===== src/rtl/wb_port_arbiter.sv =====
// wb_port_arbiter: shares the register-file write port between pipeline write-back and a late-result FIFO
// Ports: clk/rst (sync, active-high); pipe_wb_* in, pipe_stall out (comb);
//        late_* in, late_ready out (comb); rf_we/rf_waddr/rf_wdata and late_pending out (registered)
module wb_port_arbiter #(
  parameter int DEPTH        = 2,
  parameter int STARVE_LIMIT = 4
) (
  input  logic        clk,
  input  logic        rst,
  input  logic        pipe_wb_valid,
  input  logic [4:0]  pipe_wb_rd,
  input  logic [31:0] pipe_wb_data,
  output logic        pipe_stall,
  input  logic        late_valid,
  input  logic [4:0]  late_rd,
  input  logic [31:0] late_data,
  output logic        late_ready,
  output logic        rf_we,
  output logic [4:0]  rf_waddr,
  output logic [31:0] rf_wdata,
  output logic [31:0] late_pending
);
  localparam int PW = DEPTH > 1 ? $clog2(DEPTH) : 1;
  localparam int SW = $clog2(STARVE_LIMIT + 1);
  logic [4:0]       q_rd   [DEPTH];
  logic [31:0]      q_data [DEPTH];
  logic [DEPTH-1:0] vld;
  logic [PW-1:0]    wp, rp;
  logic [SW-1:0]    starve;
  logic             empty, fifo_gnt, pipe_gnt, gnt, push;
  logic [4:0]       g_rd;
  logic [31:0]      g_data, pend_n;
  function automatic logic [PW-1:0] nxt(input logic [PW-1:0] p);
    return p == PW'(DEPTH - 1) ? '0 : p + 1'b1;
  endfunction
  // per-slot valid bits make full/empty direct reductions
  assign empty      = ~|vld;
  assign late_ready = ~&vld;
  assign fifo_gnt   = !empty && (starve == SW'(STARVE_LIMIT) || !pipe_wb_valid);
  assign pipe_gnt   = pipe_wb_valid && !fifo_gnt;
  assign pipe_stall = pipe_wb_valid && fifo_gnt;
  assign gnt        = fifo_gnt || pipe_gnt;
  assign push       = late_valid && late_ready;
  assign g_rd       = fifo_gnt ? q_rd[rp] : pipe_wb_rd;
  assign g_data     = fifo_gnt ? q_data[rp] : pipe_wb_data;
  // a push never lands on a live slot, so push and pop-of-head are independent per slot
  always_comb begin
    pend_n = '0;
    for (int i = 0; i < DEPTH; i++) begin
      if (push && wp == PW'(i)) pend_n[late_rd] = 1'b1;
      else if (vld[i] && !(fifo_gnt && rp == PW'(i))) pend_n[q_rd[i]] = 1'b1;
    end
    pend_n[0] = 1'b0;
  end
  always_ff @(posedge clk) begin
    if (push) begin
      q_rd[wp]   <= late_rd;
      q_data[wp] <= late_data;
    end
  end
  always_ff @(posedge clk) begin
    if (rst) begin
      vld          <= '0;
      wp           <= '0;
      rp           <= '0;
      starve       <= '0;
      rf_we        <= 1'b0;
      rf_waddr     <= '0;
      rf_wdata     <= '0;
      late_pending <= '0;
    end else begin
      for (int i = 0; i < DEPTH; i++)
        vld[i] <= (push && wp == PW'(i)) ? 1'b1 : (fifo_gnt && rp == PW'(i)) ? 1'b0 : vld[i];
      wp           <= push ? nxt(wp) : wp;
      rp           <= fifo_gnt ? nxt(rp) : rp;
      starve       <= (empty || fifo_gnt) ? '0 : starve == SW'(STARVE_LIMIT) ? starve : starve + 1'b1;
      rf_we        <= gnt && g_rd != 5'd0;
      rf_waddr     <= gnt ? g_rd : rf_waddr;
      rf_wdata     <= gnt ? g_data : rf_wdata;
      late_pending <= pend_n;
    end
  end
endmodule


===== config.mk =====
export PLATFORM = ihp-sg13g2
export DESIGN_NAME = wb_port_arbiter
export DESIGN_NICKNAME = d
export VERILOG_FILES = /design/src/rtl/wb_port_arbiter.sv
export SDC_FILE = /design/constraint.sdc
export NUM_CORES = 1
export LEC_CHECK = 0
export BUFFER_PORTS_ARGS = -buffer_cell sg13g2_buf_2
export CAP_MARGIN = 40
export CORE_ASPECT_RATIO = 1.1
export CORE_MARGIN = 20
export CORE_UTILIZATION = 30
export CTS_BUF_LIST = sg13g2_buf_8
export CTS_CLUSTER_DIAMETER = 200
export DETAILED_ROUTE_END_ITERATION = 7
export PLACE_DENSITY = 0.55
export SYNTH_ARGS = -nofsm -noshare
export SYNTH_HDL_FRONTEND = slang
export SYNTH_SLANG_ARGS = --single-unit

===== constraint.sdc =====
create_clock -name clk -period 1.4 [get_ports clk]
set_input_delay 0.07 -clock clk [delete_from_list [all_inputs] [get_ports clk]]
set_output_delay 0.07 -clock clk [all_outputs]
set_load 0.1 [all_outputs]

==> results of run 1 <==
## routing by layer
metal | vias up | GRT usage [%] | part of all wire, %
Metal1 | 3510 | - | -
Metal4 | 0 | 0 | 1.5
Metal5 | - | 0 | 0
Metal2 | 2743 | 14.9 | 52
Metal3 | 91 | 10.4 | 46
## flip-flops by register name, indices dropped and copies added (netlist names), named ones only
signal / count
wp: 1
rf_we: 1
q_data: 64
rf_wdata: 32
q_rd: 10
rp: 1
rf_waddr: 5
starve: 3
vld: 2
late_pending: 31
## power by group through the flow
stage	registers, uW	logic [uW]	clock network (uW)
3_3_place_gp	6800	1720	0
2_1_floorplan	7090	1010	0
3_5_place_dp	6810	1730	0
4_1_cts	6760	1860	4040
5_1_grt	6810	2010	4230
6_report	6760	1860	3960
## kinds of logic after synthesis
kind of cell           after synthesis  synth area share (%)
AND/OR/NAND/NOR                    321                  20.6
flip-flops                         151                  53.3
AO/OA/AOI/OAI                      125                  9.39
buffers and inverters               81                  6.71
multiplexers                        74                  9.67
XOR/XNOR                             2                 0.209
other                                2                 0.105
## worst max-delay path, cell delays in order (launching register included)
cell and delay [ps]:
dfrbpq_2 200, nand2b_1 80, a221oi_1 150, buf_4 140
buf_4 110, and2_2 140, buf_16 100
## placed cells by master, fill, tap and decap left out, drive strengths merged, types with 32 or more instances in the layout
master         n
nand3         32
tiehi        151
mux2          74
nand4         66
nand2         61
nor2          53
dfrbpq       151
dlygate4sd3   71
o21ai         77
nand2b        54
buf          298
a21o          37
## per-stage QoR
stage	instances	power [uW]	area (um2)	setup slack, ps	hold WS (ps)
after global routing	1209	13000	18700	17.9	2.82
after floorplan	906	8100	15000	230	201
after CTS	1208	12700	18700	0.125	2.62
after global placement	1079	8520	16300	143	272
final	1209	12600	18700	107	9.18
after detailed placement	1079	8540	16300	151	272
## path summary, 6_finish.rpt
| check | from | endpoint | slack (ps) |
|---|---|---|---|
| min reg2reg | rf_wdata[28] | rf_wdata[28] | 280 |
| max | starve[1] | pipe_stall | 110 |
| min | pipe_wb_rd[4] | rf_waddr[4] | 9 |
| max reg2reg | starve[1] | rf_wdata[19] | 130 |
## layout make-up
| cell class | instances | area (um2) |
|---|---|---|
| Tie cell | 152 | 1100 |
| Timing Repair Buffer | 320 | 3400 |
| Clock inverter | 9 | 49.0 |
| Fill cell | 2754 | 26100 |
| Multi-Input combinational cell | 522 | 5540 |
| Sequential cell | 151 | 7400 |
| Inverter | 6 | 47.2 |
| Clock buffer | 49 | 1160 |
## timing repair
item / in CTS / in global routing
hold buffers: 70 / 1
setup buffers: 1 / 0
endpoints found under the hold margin: 104 / 1
gates resized for setup: 1 / 7
cloned: 0 / 0
pin swaps: 0 / 1
setup endpoints to repair: 1 / 12
==> impl_metrics.env, run 1 <==
export IMPL_status="finished, violations left"
export IMPL_violations="fanout limit"
export IMPL_final_util_pct=41.7
export IMPL_rows=58
export IMPL_synth_warnings=1
export IMPL_p_int_uw=9900
export IMPL_seq_area_frac_synth_pct=53.3
export IMPL_drt_iter0_drc=242
export IMPL_netlist_instances=756
export IMPL_ys_top_cells_by_count="dfrbpq_1, o21ai_1, mux2_1, nand4_1, nand2_1"
export IMPL_p_sw_uw=2680
export IMPL_cts_max_level=5
export IMPL_taps=0
export IMPL_setup_tns_ps=0
export IMPL_setup_violations=0
export IMPL_cts_tree="done"
export IMPL_grt_pass1_vias=6775
export IMPL_post_dp_hpwl_um=23800
export IMPL_post_route_period_util_pct=92.3
export IMPL_hold_class="in2reg"
export IMPL_p_leak_uw=1.75
export IMPL_p_sw_share_pct=21.3
export IMPL_die_w_um=245
export IMPL_boundaryPins=150
export IMPL_overflow=0
export IMPL_finalHoldViolations=0
export IMPL_yosysTopAreaCell="dfrbpq_1"
export IMPL_synth_area_top_cells="dfrbpq_1, mux2_1, nand4_1"
export IMPL_synth_top_cell_area_share_pct=53.3
export IMPL_avgRoutedWirePerCell_um=25.5
export IMPL_grt_pass1_wl_um=46100
export IMPL_post_synth_top_count_cell="dfrbpq_1"
export IMPL_worstSetupPathType="reg2out"
export IMPL_numCtsBuffers=49
export IMPL_drcViolationCount=0
export IMPL_viasPerCell=5.25
export IMPL_antennaDiodeCount=0
export IMPL_combPwrFrac_pct=14.8
export IMPL_p_clk_share_pct=31.5
export IMPL_core_um2=44800
export IMPL_max_freq_mhz=773
export IMPL_metal2Wirelength_um=16000
export IMPL_area_growth_pct=34.7
export IMPL_antenna_found_initial=0
export IMPL_p_per_area_nw_per_um2=673
export IMPL_cp_start_kind="flip-flop"
export IMPL_report_final_slew_viol_count=0
export IMPL_clockRootBuffer="buf_8"
export IMPL_synth_seq_cells=151
export IMPL_whs_path_depth=3
export IMPL_fanout_violations=1
export IMPL_synthesis_area_um2=13900
export IMPL_worst_clock_skew_ps=11.3
export IMPL_fin_crit_ps=1290
export IMPL_wl_metal3_um=14300
export IMPL_nNetsFinal=1280
export IMPL_required_ps=1330
export IMPL_final_layout_size_suffix_gt1_share_pct=18.9
export IMPL_dr_total_vias=6344
export IMPL_die_h_um=266
export IMPL_clkLatencyLatePin_ps=310
export IMPL_cts_buffer_depth=3
export IMPL_cts_sinks=151
export IMPL_rsz0062_at_grt="no"
export IMPL_crit_path_max_fanout=8
export IMPL_synth_area_per_cell_um2=18.4
export IMPL_grt_max_degree=17
export IMPL_gp_congestion=0.544
export IMPL_clk_transition_reported_paths_ps=30
export IMPL_worstMarginPinSlew_ps=408
export IMPL_wl_metal4_um=475
export IMPL_ant_nets=0
export IMPL_synth_distinct_cells=33
export IMPL_start_util_pct=31.0
export IMPL_routed_wl_um=30800
export IMPL_die_area_um2=65100
export IMPL_reg2regPathDepth=8
export IMPL_ys_flop_type="dfrbpq_1"
export IMPL_cp_arrival_ps=1220
export IMPL_slew_headroom_pct=83.7
export IMPL_port_buffers=148
export IMPL_maxCapViolCount=0
export IMPL_end_kind="output port"
export IMPL_seqPwrFrac_pct=53.7
export IMPL_grt_usage_pct=6.21
export IMPL_first_pass_iters=5
export IMPL_irDropWorstVdd_v=0.00812
Note: power is estimated with default switching activity, not from simulation.
==> run 2, diff against run 1 <==
--- a/config.mk
+++ b/config.mk
@@ -8,9 +8,8 @@
 export BUFFER_PORTS_ARGS = -buffer_cell sg13g2_buf_2
 export CAP_MARGIN = 40
 export CORE_ASPECT_RATIO = 1.1
-export CORE_MARGIN = 20
+export CORE_MARGIN = 25
 export CORE_UTILIZATION = 30
-export CTS_BUF_LIST = sg13g2_buf_8
 export CTS_CLUSTER_DIAMETER = 200
 export DETAILED_ROUTE_END_ITERATION = 7
 export PLACE_DENSITY = 0.55
==> run 2 against run 1 <==
Effect of this change:
- the flow still finishes with violations (fanout limit)
- clock skew shrank 6.5 ps
- non-clock buffer count shrank 1
- via count rose by 1.6%
- setup slack got worse by 12 ps
- sequential cell count did not move
- sequential share of layout area is 0.92 points lower
- largest cell class unchanged
- sequential power about the same
==> impl_metrics.env, run 2 (synthesis results as in run 1) <==
export IMPL_status="finished, violations left"
export IMPL_violations="fanout limit"
export IMPL_max_freq_mhz=766
export IMPL_rows=59
export IMPL_p_sw_uw=2830
export IMPL_clockRootBuffer="buf_8"
export IMPL_grt_max_degree=17
export IMPL_hold_end="q_rd[0][4]"
export IMPL_drcViolationCount=0
export IMPL_overflow=0
export IMPL_maxCapViolCount=0
export IMPL_p_per_area_nw_per_um2=709
export IMPL_p_int_uw=10700
export IMPL_worstMarginPinSlew_ps=405
export IMPL_clkLatencyLatePin_ps=370
export IMPL_fin_crit_ps=1310
export IMPL_nNetsFinal=1279
export IMPL_worst_clock_skew_ps=4.82
export IMPL_core_um2=45600
export IMPL_first_pass_iters=4
export IMPL_combPwrFrac_pct=14.0
export IMPL_crit_buf_inv=3
export IMPL_cp_arrival_ps=1240
export IMPL_r2r_slack_ps=120
export IMPL_port_buffers=148
export IMPL_top_regs="q_data (64), rf_wdata (32), late_pending (31)"
export IMPL_post_dp_hpwl_um=24600
export IMPL_required_ps=1330
export IMPL_die_area_um2=70300
export IMPL_taps=0
export IMPL_routed_wl_um=32000
export IMPL_reg2reg_to="q_data[0][11]"
export IMPL_rsz0062_at_grt="yes"
export IMPL_crit_path_frequent_cell="buf_16"
export IMPL_p_clk_share_pct=36.3
export IMPL_p_leak_uw=1.79
export IMPL_drt_iter0_drc=260
export IMPL_slew_headroom_pct=83.8
export IMPL_report_final_slew_viol_count=0
export IMPL_boundaryPins=150
export IMPL_p_sw_share_pct=20.9
export IMPL_die_h_um=276
export IMPL_cpMaxStageDelayCell="dfrbpq_2"
export IMPL_ant_nets=0
export IMPL_seqPwrFrac_pct=49.7
export IMPL_fanout_violations=1
export IMPL_regMostFlops="q_data"
export IMPL_cts_tree="done"
export IMPL_grt_pass1_wl_um=47900
export IMPL_end_kind="output port"
export IMPL_largest_reg_flops=64
export IMPL_hold_class="in2reg"
export IMPL_fin_cells=1208
export IMPL_area_growth_pct=38.0
export IMPL_viasPerCell=5.34
export IMPL_reg2regPathDepth=8
export IMPL_start_util_pct=30.4
export IMPL_clk_transition_reported_paths_ps=30
export IMPL_min_from="late_rd[4]"
export IMPL_placedCellCount=1071
export IMPL_final_layout_size_suffix_gt1_share_pct=19.7
export IMPL_slowest_delay_ps=190
export IMPL_r2r_start="vld[0]"
export IMPL_dr_total_vias=6448
export IMPL_final_cell_mix="buf_2, tiehi, dfrbpq_1"
export IMPL_cts_sinks=151
export IMPL_whs_path_depth=3
export IMPL_cp_start_kind="flip-flop"
export IMPL_post_route_period_util_pct=93.2
export IMPL_setup_violations=0
export IMPL_antennaDiodeCount=0
export IMPL_layout_commonest_cell="buf_2"
export IMPL_crit_path_max_fanout=6
export IMPL_gp_congestion=0.532
export IMPL_numCtsBuffers=49
export IMPL_critical_path_top_delay_family="buffers and inverters"
export IMPL_avgRoutedWirePerCell_um=26.5
export IMPL_cts_buffer_depth=3
export IMPL_die_w_um=255
export IMPL_cts_max_level=5
export IMPL_finalHoldViolations=0
export IMPL_setup_tns_ps=0
export IMPL_grt_usage_pct=5.98
export IMPL_worstSetupPathType="reg2out"
export IMPL_crit_chain="nand2b_1, a221oi_1, buf_4, buf_16, and2_2, buf_16"
export IMPL_grt_pass1_vias=6831
export IMPL_antenna_found_initial=0
export IMPL_irDropWorstVdd_v=0.0122
-- run 2: cell count changes in the layout (fill, tap and decap cells not counted), moves of 2 or more --
cell	change
buf_16	+17
buf_8	-12
buf_1	-10
buf_2	+4
dfrbpq_1	-2
dfrbpq_2	+2
-- run 2: per-stage QoR --
| step | hold WS, ps | util [%] | instance area, um2 | total power (uW) | setup slack [ps] |
|---|---|---|---|---|---|
| 6_report | 42.4 | 42.0 | 19200 | 13600 | 94.9 |
| 3_5_place_dp | 274 | 35.8 | 16300 | 8570 | 164 |
| 3_3_place_gp | 271 | 35.8 | 16300 | 8550 | 158 |
| 2_1_floorplan | 201 | - | 15000 | 8100 | 230 |
| 5_1_grt | 28.7 | 42.0 | 19200 | 14100 | -22.7 |
| 4_1_cts | 25.2 | 41.8 | 19100 | 13700 | 18.8 |
-- run 2: repair_timing --
action	in CTS	in global routing
hold buffers	72	0
setup endpoints to repair	1	14
pin swaps	0	1
hold endpoints to repair	108	0
setup buffers	1	6
gates resized for setup	2	9
-- run 2: worst register-to-register path: cells and delay by family, from the launching register on --
kind,cells,stage delay [ps]
buf+inv,4,390
flops,1,190
simple gates,3,420
mux,1,160
-- run 2: how the worst max path moves through the flow --
stage                         start  cells past startpoint           to
final                     starve[1]                      6   pipe_stall
after global routing      starve[1]                      6   pipe_stall
after CTS                 starve[1]                      6   pipe_stall
after detailed placement     vld[0]                      7  rf_wdata[2]
after global placement       vld[0]                      7  rf_wdata[7]
after floorplan              vld[0]                      7   pipe_stall
-- run 2: cell type report --
class	count	area, um2
fillers	2762	26500
flip-flops and latches	151	7410
multi-input cells	522	5540
repair buffers	319	3510
clock buffers	49	1500
tie cells	152	1100
clock inverters	9	49.0
inverters	6	45.4
-- run 2: per-layer routing --
metal	wire length (um)	part of all wire, %	track usage (%)
Metal2	16300	51	13.9
Metal3	15100	47	10.4
Metal4	523	1.6	0
Metal5	0	0	0
-- run 2: power groups by stage --
stage               registers, uW  clock network, uW  logic (uW)
finish                       6760               4920        1900
global route                 6810               5230        2050
CTS                          6770               5030        1890
detailed placement           6810                  0        1760
global placement             6800                  0        1750
floorplan                    7090                  0        1010
==> run 3, diff against run 2 <==
--- a/config.mk
+++ b/config.mk
@@ -12,7 +12,7 @@
 export CORE_UTILIZATION = 30
 export CTS_CLUSTER_DIAMETER = 200
 export DETAILED_ROUTE_END_ITERATION = 7
-export PLACE_DENSITY = 0.55
+export PLACE_DENSITY_LB_ADDON = 0.12
 export SYNTH_ARGS = -nofsm -noshare
 export SYNTH_HDL_FRONTEND = slang
 export SYNTH_SLANG_ARGS = --single-unit
==> run 3 against run 2 <==
Effect of this change:
- the run still ends with fanout limit unresolved
- final area down 0.53%
- total power is 0.29% lower
- cell count up 0.25%
- first-iteration DRC count is 3.8% lower
- fmax up 1.5%
- via count fell by 0.65%
- combinational power about the same
- clock skew grew 1.3 ps
- non-clock buffer count is 3 higher
- clock power hardly changed
- global-route usage grew 0.054 points
- largest cell class unchanged
- highest routed layer unchanged
==> impl_metrics.env, run 3 (synthesis results as in run 1) <==
export IMPL_crit_path_max_fanout=7
export IMPL_endpoint="pipe_stall"
export IMPL_die_h_um=276
export IMPL_cp_start_kind="flip-flop"
export IMPL_finalInstanceArea_um2=19100
export IMPL_cp_depth=5
export IMPL_p_leak_uw=1.78
export IMPL_layout_commonest_cell="buf_2"
export IMPL_antennaDiodeCount=0
export IMPL_setup_tns_ps=0
export IMPL_max_freq_mhz=778
export IMPL_slew_headroom_pct=83.7
export IMPL_cp_arrival_ps=1220
export IMPL_fanout_violations=1
export IMPL_boundaryPins=150
export IMPL_cpMaxStageDelayCell="dfrbpq_1"
export IMPL_clk_transition_reported_paths_ps=20
export IMPL_maxCapViolCount=0
export IMPL_numCtsBuffers=49
export IMPL_crit_buf_inv=3
export IMPL_slowest_delay_ps=230
export IMPL_worstSetupPathType="reg2out"
export IMPL_setup_slack_ps=114
export IMPL_r2r_slack_ps=160
export IMPL_fillers=2822
export IMPL_grt_max_degree=17
export IMPL_cts_sinks=151
export IMPL_nNetsFinal=1282
export IMPL_area_growth_pct=37.3
export IMPL_crit_start="vld[0]"
export IMPL_ant_nets=0
export IMPL_cts_buffer_depth=3
export IMPL_total_power_uw=13500
export IMPL_avgRoutedWirePerCell_um=26.5
export IMPL_cts_tree="done"
export IMPL_regMostFlops="q_data"
export IMPL_hold_class="in2reg"
export IMPL_grt_pass1_vias=6816
export IMPL_final_cell_mix="buf_2, dfrbpq_1, tiehi"
export IMPL_antenna_found_initial=0
export IMPL_irDropWorstVdd_v=0.0126
export IMPL_taps=0
export IMPL_p_per_area_nw_per_um2=711
export IMPL_first_pass_iters=4
export IMPL_r2r_start="vld[0]"
export IMPL_dr_total_vias=6406
export IMPL_fin_crit_ps=1290
export IMPL_drcViolationCount=0
export IMPL_worstMarginPinSlew_ps=408
export IMPL_core_um2=45600
export IMPL_min_from="rst"
export IMPL_reg2reg_to="rf_wdata[15]"
export IMPL_routed_wl_um=32100
export IMPL_finalHoldViolations=0
export IMPL_rsz0062_at_grt="no"
export IMPL_worst_clock_skew_ps=6.15
export IMPL_final_layout_size_suffix_gt1_share_pct=19.0
export IMPL_setup_violations=0
export IMPL_status="finished, violations left"
export IMPL_pre_cts_ws_ps=75.2
export IMPL_end_kind="output port"
export IMPL_reg2regPathDepth=8
export IMPL_placed_area_um2=16300
export IMPL_grt_usage_pct=6.04
export IMPL_cts_max_level=5
export IMPL_critical_path_top_delay_family="buffers and inverters"
export IMPL_rows=59
export IMPL_required_ps=1330
export IMPL_clkLatencyLatePin_ps=370
export IMPL_overflow=0
export IMPL_start_util_pct=30.4
export IMPL_viasPerCell=5.29
export IMPL_clockRootBuffer="buf_8"
export IMPL_post_route_period_util_pct=91.9
export IMPL_port_buffers=148
export IMPL_report_final_slew_viol_count=0
export IMPL_violations="fanout limit"
export IMPL_die_area_um2=70300
export IMPL_drt_iter0_drc=250
export IMPL_largest_reg_flops=64
export IMPL_grt_pass1_wl_um=48100
export IMPL_crit_chain="inv_1, a221oi_1, buf_2, and2_2, buf_16"
export IMPL_post_dp_hpwl_um=25200
export IMPL_die_w_um=255
export IMPL_gp_congestion=0.521
export IMPL_top_regs="q_data (64), rf_wdata (32), late_pending (31)"
-- run 3: cell types whose count changed in the layout (fill, tap and decap cells not counted), sizes merged --
cell  before  now
buf      296  299
-- run 3: power by group --
group,total [uW],switching (uW),internal (uW)
Clock,4910,1510,3400
Combinational,1870,1070,804
Sequential,6760,239,6520
-- run 3: cell type report --
type	count	area, um2	share of cell area, %
sequential	151	7400	38.8
multi-input combinational	522	5540	29.1
timing repair buffer	322	3410	17.9
clock buffer	49	1500	7.90
tie	152	1100	5.79
clock inverter	9	49.0	0.257
inverter	6	45.4	0.238
-- run 3: repair_timing --
item	4_1_cts	5_1_grt
hold endpoints to repair	108	0
endpoints found under the setup margin	1	1
resized for setup	1	1
setup buffers	1	1
pin swaps	1	0
hold buffers	72	0
gates cloned	0	0
-- run 3: how the worst min path moves through the flow --
stage / slack [ps] / endpoint / cells past startpoint
after global placement: 270 / rf_wdata[18] / 2
final: 40 / wp / 3
after detailed placement: 270 / q_data[1][20] / 2
after global routing: 20 / q_rd[1][2] / 3
after floorplan: 200 / q_data[0][23] / 1
after CTS: 10 / q_rd[1][2] / 3
-- run 3: worst min-delay path, delay by kind of cell --
family | cells | cell delay, ps
AO/OA/AOI/OAI | 1 | 40
buffers and inverters | 2 | 250
-- run 3: routing by layer --
layer / routed length [um] / GRT usage, %
Metal5: 0 / 0
Metal4: 553 / 0.0429
Metal3: 14900 / 10.1
Metal2: 16700 / 14.4
-- run 3: stage by stage --
| stage | std cells | util [%] | hold WS, ps |
|---|---|---|---|
| 3_3_place_gp | 1079 | 35.8 | 272 |
| 2_1_floorplan | 906 | - | 201 |
| 6_report | 1211 | 41.8 | 37.5 |
| 5_1_grt | 1211 | 41.8 | 22.9 |
| 3_5_place_dp | 1079 | 35.8 | 273 |
| 4_1_cts | 1210 | 41.8 | 11.8 |
